`config.mk`:
```
export PLATFORM = asap7
export DESIGN_NAME = sram_fifo_ctrl
export DESIGN_NICKNAME = d
export VERILOG_FILES = /design/src/rtl/sram_fifo_pkg.sv /design/src/rtl/sram_fifo_obuf.sv /design/src/rtl/sram_fifo_ctrl.sv
export SDC_FILE = /design/constraint.sdc
export NUM_CORES = 1
export LEC_CHECK = 0
export BUFFER_PORTS_ARGS = -buffer_cell BUFx4_ASAP7_75t_R
export CORE_ASPECT_RATIO = 1.1
export CORE_MARGIN = 3
export CORE_UTILIZATION = 60
export CORNER = TC
export DETAILED_ROUTE_END_ITERATION = 8
export PLACE_DENSITY = 0.86
export SYNTH_ARGS = -nofsm -noshare
export SYNTH_HDL_FRONTEND = slang
export SYNTH_SLANG_ARGS = --single-unit
```
`constraint.sdc`:
```
# times in ps, capacitances in fF
create_clock -name Clk -period 1050 [get_ports Clk]
set_input_delay 105 -clock Clk [delete_from_list [all_inputs] [get_ports Clk]]
set_output_delay 105 -clock Clk [all_outputs]
set_load 2 [all_outputs]
```
`src/rtl/sram_fifo_pkg.sv`:
```
// Shared defaults and grant encoding for the SRAM-backed FIFO front-end.
package sram_fifo_pkg;

    localparam int AW_DEF = 8;
    localparam int DW_DEF = 8;
    localparam int DEPTH  = 2 ** AW_DEF;

    typedef enum logic [1:0] {
        G_IDLE = 2'd0,
        G_WR   = 2'd1,
        G_RD   = 2'd2
    } grant_e;

endpackage

```
`src/rtl/sram_fifo_obuf.sv`:
```
// Two-entry skid buffer that holds SRAM read data until the consumer takes it.
module sram_fifo_obuf #(
    parameter int DW = 8
) (
    input  logic          i_clk,
    input  logic          i_rst_n,
    input  logic          i_append,
    input  logic [DW-1:0] i_data,
    input  logic          i_pop,
    output logic [DW-1:0] o_data,
    output logic          o_valid,
    output logic [1:0]    o_cnt
);

    logic [DW-1:0] r_e0;
    logic [DW-1:0] r_e1;
    logic [1:0]    r_cnt;
    logic          w_pop;

    assign w_pop   = i_pop && (r_cnt != 2'd0);
    assign o_data  = r_e0;
    assign o_valid = (r_cnt != 2'd0);
    assign o_cnt   = r_cnt;

    // r_e0 is always the head; r_e1 only matters when two words are held.
    always_ff @(posedge i_clk or negedge i_rst_n) begin
        if (!i_rst_n) begin
            r_e0  <= '0;
            r_e1  <= '0;
            r_cnt <= 2'd0;
        end else begin
            case ({i_append, w_pop})
                2'b10: begin
                    if (r_cnt == 2'd0) r_e0 <= i_data;
                    else               r_e1 <= i_data;
                    r_cnt <= r_cnt + 2'd1;
                end
                2'b01: begin
                    r_e0  <= r_e1;
                    r_cnt <= r_cnt - 2'd1;
                end
                2'b11: begin
                    if (r_cnt == 2'd2) begin
                        r_e0 <= r_e1;
                        r_e1 <= i_data;
                    end else begin
                        r_e0 <= i_data;
                    end
                end
                default: ;
            endcase
        end
    end

endmodule

```
`src/rtl/sram_fifo_ctrl.sv`:
```
// FIFO sequencer for a single-port SRAM: arbitrates writes against prefetch reads
// and hides the one-cycle read latency behind a two-entry output buffer.
module sram_fifo_ctrl
    import sram_fifo_pkg::*;
#(
    parameter int AW = AW_DEF,
    parameter int DW = DW_DEF
) (
    input  logic          Clk,
    input  logic          Rst_n,
    input  logic          push_valid,
    input  logic [DW-1:0] push_data,
    output logic          push_ready,
    output logic          pop_valid,
    output logic [DW-1:0] pop_data,
    input  logic          pop_ready,
    output logic [AW:0]   count,
    output logic          full,
    output logic          empty,
    output logic [AW-1:0] Addr,
    output logic          CS,
    output logic          WE,
    output logic          RD,
    output logic [DW-1:0] dataIn,
    input  logic [DW-1:0] dataOut
);

    localparam logic [AW:0]   C_FULL  = {1'b1, {AW{1'b0}}};
    localparam logic [AW:0]   C_CNT1  = {{AW{1'b0}}, 1'b1};
    localparam logic [AW-1:0] C_PTR1  = {{(AW-1){1'b0}}, 1'b1};

    logic [AW-1:0] r_wr_ptr;
    logic [AW-1:0] r_rd_ptr;
    logic [AW:0]   r_sram_cnt;
    logic          r_rd_inflight;
    logic          r_last_grant;

    logic [1:0]    w_obuf_cnt;
    logic          w_pop_fire;
    logic [2:0]    w_slots;
    logic          w_wr_ok;
    logic          w_rd_ok;
    logic          w_contend;
    logic [AW:0]   w_count;
    grant_e        w_grant;

    sram_fifo_obuf #(.DW(DW)) u_obuf (
        .i_clk    (Clk),
        .i_rst_n  (Rst_n),
        .i_append (r_rd_inflight),
        .i_data   (dataOut),
        .i_pop    (w_pop_fire),
        .o_data   (pop_data),
        .o_valid  (pop_valid),
        .o_cnt    (w_obuf_cnt)
    );

    assign w_pop_fire = pop_valid && pop_ready;
    assign w_slots    = {1'b0, w_obuf_cnt} + {2'b00, r_rd_inflight};

    // A read may only start if its word will have a buffer slot when it lands.
    assign w_wr_ok   = Rst_n && push_valid && (r_sram_cnt != C_FULL);
    assign w_rd_ok   = Rst_n && (r_sram_cnt != '0) && (w_slots < (3'd2 + {2'b00, w_pop_fire}));
    assign w_contend = w_wr_ok && w_rd_ok;

    // r_last_grant is 1 when the previous contended cycle went to the write side.
    always_comb begin
        w_grant = G_IDLE;
        if (w_contend)    w_grant = r_last_grant ? G_RD : G_WR;
        else if (w_wr_ok) w_grant = G_WR;
        else if (w_rd_ok) w_grant = G_RD;
    end

    always_comb begin
        CS         = 1'b0;
        WE         = 1'b0;
        RD         = 1'b0;
        Addr       = '0;
        dataIn     = '0;
        push_ready = 1'b0;
        case (w_grant)
            G_WR: begin
                CS         = 1'b1;
                WE         = 1'b1;
                Addr       = r_wr_ptr;
                dataIn     = push_data;
                push_ready = 1'b1;
            end
            G_RD: begin
                CS   = 1'b1;
                RD   = 1'b1;
                Addr = r_rd_ptr;
            end
            default: ;
        endcase
    end

    always_ff @(posedge Clk or negedge Rst_n) begin
        if (!Rst_n) begin
            r_wr_ptr      <= '0;
            r_rd_ptr      <= '0;
            r_sram_cnt    <= '0;
            r_rd_inflight <= 1'b0;
            r_last_grant  <= 1'b0;
        end else begin
            if (w_grant == G_WR) begin
                r_wr_ptr   <= r_wr_ptr + C_PTR1;
                r_sram_cnt <= r_sram_cnt + C_CNT1;
            end else if (w_grant == G_RD) begin
                r_rd_ptr   <= r_rd_ptr + C_PTR1;
                r_sram_cnt <= r_sram_cnt - C_CNT1;
            end
            r_rd_inflight <= (w_grant == G_RD);
            if (w_contend) r_last_grant <= (w_grant == G_WR);
        end
    end

    assign w_count = r_sram_cnt + {{AW{1'b0}}, r_rd_inflight} + {{(AW-1){1'b0}}, w_obuf_cnt};
    assign count   = w_count;
    assign full    = (r_sram_cnt == C_FULL);
    assign empty   = (w_count == '0);

endmodule
```
==> flow_metrics.tcl, run 1 <==
set metrics [dict create \
    ys_seq_area_share_pct 42.4 \
    n_antenna_cell 0 \
    finalPower_mw 0.345 \
    wl_m2_um 261 \
    drtIter0Drc 44 \
    slew_violations 0 \
    cts.sinks 45 \
    cts_resized 0 \
    synth.distinct_cells 32 \
    power_density_mw_per_mm2 7000 \
    hold_viol 0 \
    synth_top_area_share_pct 42.4 \
    cp_slowest_cell "DFFASRHQNx1" \
    drcViolationCount 0 \
    synth_top_cell_by_area "DFFASRHQNx1" \
    cp-startpoint "r_sram_cnt[2]" \
    viasPerCell 6.40 \
    top_layer_used "M5" \
    port_buffers 59 \
    fin_skew_ps 6.29 \
    wl_per_cell_um 1.94 \
    vias 2713 \
    crit_chain "AND4x1 > AO31x2 > AO21x1 > INVx2 > FAx1 > INVx1 > FAx1 > INVx1 > AND4x1 > OA21x2 > XNOR2x2" \
    dieHeight_um 14.6 \
    fin_crit_sh_pct 61.2 \
    grt_pass1_vias 2590 \
    synth_warnings 1 \
    grt_pass1_wl_um 1320 \
    grtUsageTotal_pct 5.00 \
    fp.coreArea_sq_um 63.0 \
    ctsLongestPathBuffers 2 \
    peakVddDrop_uv 1800 \
    synthCells 271 \
    cts_made_buffers 5 \
    finalSetupTns_ps 0 \
    timing.hold.ws_ps 55.1 \
    synthFlopType "DFFASRHQNx1" \
    rsz0062_at_grt "false" \
    synthArstFlopShare_pct 100 \
    h-tree-depth 2 \
    setup_viol 0 \
    die_area_sq_um 201 \
    route.m3.wl_um 382 \
    cts_root_buf "BUFx2" \
    nets 387 \
    crit_arrival_ps 689 \
    avgSynthCellArea_sq_um 0.148 \
    maxCapViolCount 0 \
    chipWidth_um 13.8 \
    final.min_clock_period_ps 643 \
    ant_nets 0 \
    clk_pin_slew_ps 48 \
    critPathLaunchType "register" \
    cts_hold_buf 0 \
    crit_type "register to register" \
    dp.final_hpwl_um 672 \
    area_delta_synth_final_pct 22.4 \
    worst-path-buf-inv 3 \
    worstReg2RegStart "r_sram_cnt[2]" \
    grt_overflow 0 \
    clk_latency_ps 58 \
    worstPathRequired_ps 1096 \
    first_pass_iters 2 \
    grt_max_degree 50 \
    fmax_mhz 1560 \
    fillers 334 \
    tightest_slew_ps 162 \
    critPathCaptureType "register" \
    cts_tree "built" \
    dr_wl_m4_um 145 \
    utilization_pct 78.1 \
    place.gp.congestion 0.553 \
    ys_ff_latch 45 \
    status "complete, no violations" \
    cp_top_family "buffers and inverters" \
    crit_path_max_fanout 25 \
    dpl_cell_area_sq_um 48.3 \
    syn_area_sq_um 40.2 \
    cellLeakagePower_nw 33.9 \
    hold_class "input pin to async pin" \
    postCtsSetupBuffers 0 \
    initial_core_util_pct 63.8 \
    synth_area_leaders "DFFASRHQNx1 42%, XNOR2x2 5.6%, NAND2x1 5.2%" \
    routed_wl_um 824 \
    io_pins 60 \
    fin_area_sq_um 49.2 \
    max_slew_margin_pct 49.4 \
    drive_above_1_share_pct 38.5 \
    num_rows 30 \
    max_stage_delay_ps 116 \
]
## layout by cell type (no fill, tap or decap), drive strengths merged
cell type / netlist / layout
OA21: 14 / 14
OR5: 1 / 1
OA211: 9 / 9
OAI21: 18 / 18
BUF: 18 / 64
AND3: 5 / 5
CKINVDC: 0 / 1
NOR3: 2 / 2
INV: 24 / 26
AO21: 7 / 7
OR4: 8 / 8
NOR2: 7 / 7
AND4: 7 / 7
AO31: 1 / 1
AND5: 1 / 1
AOI221: 1 / 1
OR2: 2 / 2
AOI21: 8 / 8
OR3: 17 / 17
AO22: 1 / 1
XOR2: 13 / 13
AND2: 18 / 18
AOI22: 1 / 1
XNOR2: 14 / 14
FA: 4 / 4
TIEHI: 1 / 45
DFFASRHQN: 45 / 45
NAND2: 24 / 24
## metrics by stage
step | setup slack (ps) | cells
floorplan | 515 | 315
global placement | 385 | 416
detailed placement | 376 | 416
CTS | 413 | 424
global route | 385 | 424
finish | 407 | 424
## synthesized netlist by cell type, drive strengths merged, types with 2 or more instances
cell type / n
BUF: 18
FA: 4
AND2: 18
OA211: 9
OAI21: 18
AND4: 7
XNOR2: 14
OR4: 8
DFFASRHQN: 45
INV: 24
NOR2: 7
NAND2: 24
OA21: 14
OR3: 17
AOI21: 8
XOR2: 13
NOR3: 2
AND3: 5
AO21: 7
OR2: 2
## sequential cells by signal (all words and copies together), names as in the netlist
register	count
r_sram_cnt	9
r_rd_ptr	8
r_wr_ptr	8
u_obuf.o_data	8
u_obuf.r_e1	8
u_obuf.o_cnt	2
r_last_grant	1
r_rd_inflight	1
## final cells by class
cell class | instances | area [sq um] | share of cell area, %
clock inverters | 3 | 0.525 | 1.07
inverters | 24 | 1.06 | 2.16
well taps | 60 | 1.75 | 3.55
tie cells | 45 | 1.97 | 4.00
clock buffers | 5 | 0.365 | 0.741
multi-input cells | 183 | 20.5 | 41.6
repair buffers | 59 | 6.02 | 12.2
flip-flops and latches | 45 | 17.1 | 34.7
## routing by layer
metal	track usage, %	up-vias
M4	3.96	33
M3	9.42	170
M1	-	1034
M6	0	0
M5	1.65	0
M7	0	-
M2	9.57	1476
## where the power goes
group / internal, mW / switching [mW] / total (mW) / leakage, nW
Combinational: 0.105 / 0.0875 / 0.192 / 24.9
Clock: 0.00687 / 0.0187 / 0.0256 / 0.722
Sequential: 0.0904 / 0.0366 / 0.127 / 8.30
Total: 0.202 / 0.143 / 0.345 / 33.9
## final timing paths
path,end,slack [ps],depth (start not counted)
setup / recovery,r_sram_cnt[5],407,11
hold / removal,u_obuf.o_data[5],55,1
setup reg to reg,r_sram_cnt[5],407,11
hold reg to reg,u_obuf.o_data[1],56,1
max in group asynchronous,r_sram_cnt[1],955,1
min in group Clk,u_obuf.o_data[1],56,1
## cell families after synthesis
kind of cell / share of synthesized area [%]
AO/OA/AOI/OAI: 17.0
AND/OR/NAND/NOR: 21.1
buffers and inverters: 6.56
XOR/XNOR: 10.8
other: 0.109
flip-flops: 42.4
adder cells (fa/ha/maj): 2.03
No activity file was read; power rests on OpenSTA's default activity.
==> run 2, diff against run 1 <==
--- a/config.mk
+++ b/config.mk
@@ -5,13 +5,14 @@
 export SDC_FILE = /design/constraint.sdc
 export NUM_CORES = 1
 export LEC_CHECK = 0
+export ABC_AREA = 1
 export BUFFER_PORTS_ARGS = -buffer_cell BUFx4_ASAP7_75t_R
 export CORE_ASPECT_RATIO = 1.1
 export CORE_MARGIN = 3
-export CORE_UTILIZATION = 60
+export CORE_UTILIZATION = 57
 export CORNER = TC
 export DETAILED_ROUTE_END_ITERATION = 8
-export PLACE_DENSITY = 0.86
+export PLACE_DENSITY = 0.82
 export SYNTH_ARGS = -nofsm -noshare
 export SYNTH_HDL_FRONTEND = slang
 export SYNTH_SLANG_ARGS = --single-unit
==> constraint.sdc (replaced) <==
# times in ps, capacitances in fF
create_clock -name Clk -period 640 [get_ports Clk]
set_input_delay 64 -clock Clk [delete_from_list [all_inputs] [get_ports Clk]]
set_output_delay 64 -clock Clk [all_outputs]
set_load 2 [all_outputs]
==> run 2 against run 1 <==
  * Clock skew is 0.10 ps higher
  * Sequential share of layout area is 3.1 points lower
  * Count of clock-buffer cells in the layout is 1 higher
  * Critical endpoint is now CS
==> flow_metrics.tcl, run 2 <==
set metrics [dict create \
    cts_made_buffers 5 \
    first_pass_iters 3 \
    cts.sinks 45 \
    cts_resized 0 \
    worstPathRequired_ps 576 \
    status "complete, no violations" \
    synthFlopType "DFFASRHQNx1" \
    final.min_clock_period_ps 542 \
    grtUsageTotal_pct 5.01 \
    h-tree-depth 2 \
    drcViolationCount 0 \
    fin_skew_ps 6.39 \
    crit_arrival_ps 478 \
    placedCellCount 488 \
    place.gp.congestion 0.522 \
    top_register "r_sram_cnt" \
    drtIter0Drc 53 \
    initial_core_util_pct 59.2 \
    io_pins 60 \
    fmax_mhz 1840 \
    cellLeakagePower_nw 36.9 \
    maxCapViolCount 0 \
    vias 2964 \
    dpl_cell_area_sq_um 53.3 \
    synth.distinct_cells 30 \
    finalPower_mw 0.606 \
    finalSetupTns_ps 0 \
    fin_crit_sh_pct 84.7 \
    synthArstFlopShare_pct 100 \
    setup_viol 0 \
    drive_above_1_share_pct 31.9 \
    rsz0062_at_grt "false" \
    die_area_sq_um 218 \
    tightest_slew_ps 146 \
    utilization_pct 72.9 \
    final_common_cell "INVx1" \
    slew_violations 0 \
    cts_hold_buf 0 \
    peakVddDrop_uv 2950 \
    synthTopCellsByCount "66 x INVx1, 45 x DFFASRHQNx1, 32 x XOR2x2" \
    critPathLaunchType "register" \
    ys_seq_area_share_pct 38.9 \
    critPathCaptureType "output pin" \
    worstReg2RegStart "r_sram_cnt[2]" \
    power_density_mw_per_mm2 11200 \
    avgSynthCellArea_sq_um 0.135 \
    hold_class "input pin to async pin" \
    m2_usage_pct 9.83 \
    grt_overflow 0 \
    area_delta_synth_final_pct 23.2 \
    ctsLongestPathBuffers 2 \
    synth_warnings 1 \
    synth_area_leaders "DFFASRHQNx1 39%, XOR2x2 12%, INVx1 6.6%" \
    syn_area_sq_um 43.9 \
    cts_tree "built" \
    cts_root_buf "BUFx2" \
    seq_area_sq_um 17.1 \
    grt_pass1_vias 2866 \
    fp.coreArea_sq_um 74.1 \
    grt_pass1_wl_um 1430 \
    fin_cells 496 \
    layout_common_cells "66 x INVx1, 59 x BUFx4, 45 x DFFASRHQNx1, 45 x TIEHIx1, 32 x XOR2x2" \
    postCtsSetupBuffers 0 \
    grtUsagem4_pct 1.77 \
    ant_nets 0 \
    n_antenna_cell 0 \
    wl_per_cell_um 1.80 \
    chipWidth_um 14.4 \
    multi_input_area_sq_um 23.0 \
    nets 453 \
    dp.final_hpwl_um 748 \
    viasPerCell 5.98 \
    fillers 440 \
    max_slew_margin_pct 54.4 \
    routed_wl_um 892 \
    hold_viol 0 \
    crit_type "register to output pin" \
    clk_latency_ps 57 \
    port_buffers 59 \
    synth_top_cell_by_area "DFFASRHQNx1" \
    dieHeight_um 15.2 \
    grt.m3_usage_pct 10.9 \
    crit_path_max_fanout 21 \
    largest_reg_flops 9 \
    synth_most_common_cell "INVx1" \
    grt_max_degree 25 \
    clk_pin_slew_ps 46 \
    busiest_layer "M3" \
    synthCells 325 \
    num_rows 33 \
    synth_top_area_share_pct 38.9 \
    ys_ff_latch 45 \
    cp-startpoint "r_sram_cnt[2]" \
    fin_area_sq_um 54.0 \
]
==> run 2: cell count changes in the layout (fill, tap and decap cells not counted), sizes merged, moves of 9 or more <==
cell,delta
AND3,+11
AO21,+12
INV,+46
NOR2,+21
OA211,-9
OAI21,-10
OR3,-13
XNOR2,-13
XOR2,+20
==> run 2: worst paths after layout <==
kind | to | slack, ps | depth (start not counted)
worst max-delay path | CS | 98 | 7
worst min-delay path | u_obuf.r_e1[6] | 6 | 1
worst max register to register | r_sram_cnt[8] | 128 | 15
worst min register to register | u_obuf.o_data[4] | 57 | 1
max in group asynchronous | r_wr_ptr[6] | 555 | 2
min in group Clk | u_obuf.r_e1[7] | 47 | 4
==> run 2: power by group <==
group          switching [mW]  internal, mW  total, mW
Combinational           0.191         0.188      0.379
Sequential             0.0393         0.142      0.181
Clock                  0.0294        0.0165     0.0459
==> run 2: final cells by class <==
class,instances,share of cell area (%)
clock buffer,6,1.05
clock inverter,2,0.378
inverter,70,5.80
multi-input combinational,201,42.5
sequential,45,31.6
tap,66,3.56
tie,45,3.64
timing repair buffer,61,11.5
==> run 2: stage by stage <==
stage | setup WS, ps | hold slack, ps
finish | 97.7 | 6.27
global route | 73.1 | 5.03
CTS | 95.4 | 6.90
detailed placement | 138 | 58.8
global placement | 150 | 58.3
floorplan | 167 | 42.8
==> run 2: layer usage <==
metal / share of wire [%] / up-vias / wire length (um)
M7: 0 / - / 0
M6: 0 / 0 / 0
M3: 52 / 149 / 463
M4: 8.7 / 44 / 78
M5: 5.0 / 0 / 45
M1: - / 1176 / -
M2: 34 / 1595 / 305
==> run 2: critical path, cell delays in order (launching register included) <==
cell and delay [ps]:
DFFASRHQNx1 96, NAND2x1 30, NOR2x1 22, AND2x2 26, AOI21x1 67, NOR2x1 83, INVx1 52, BUFx4 41
==> run 2: logic make-up after synthesis <==
group,share of synthesized area (%)
and+or+nand+nor,22.1
buffers and inverters,8.64
AOI/OAI and AO/OA,16.0
DFF,38.9
xor gates and xnor gates,12.5
adders and majority gates,1.86
other,0.0997
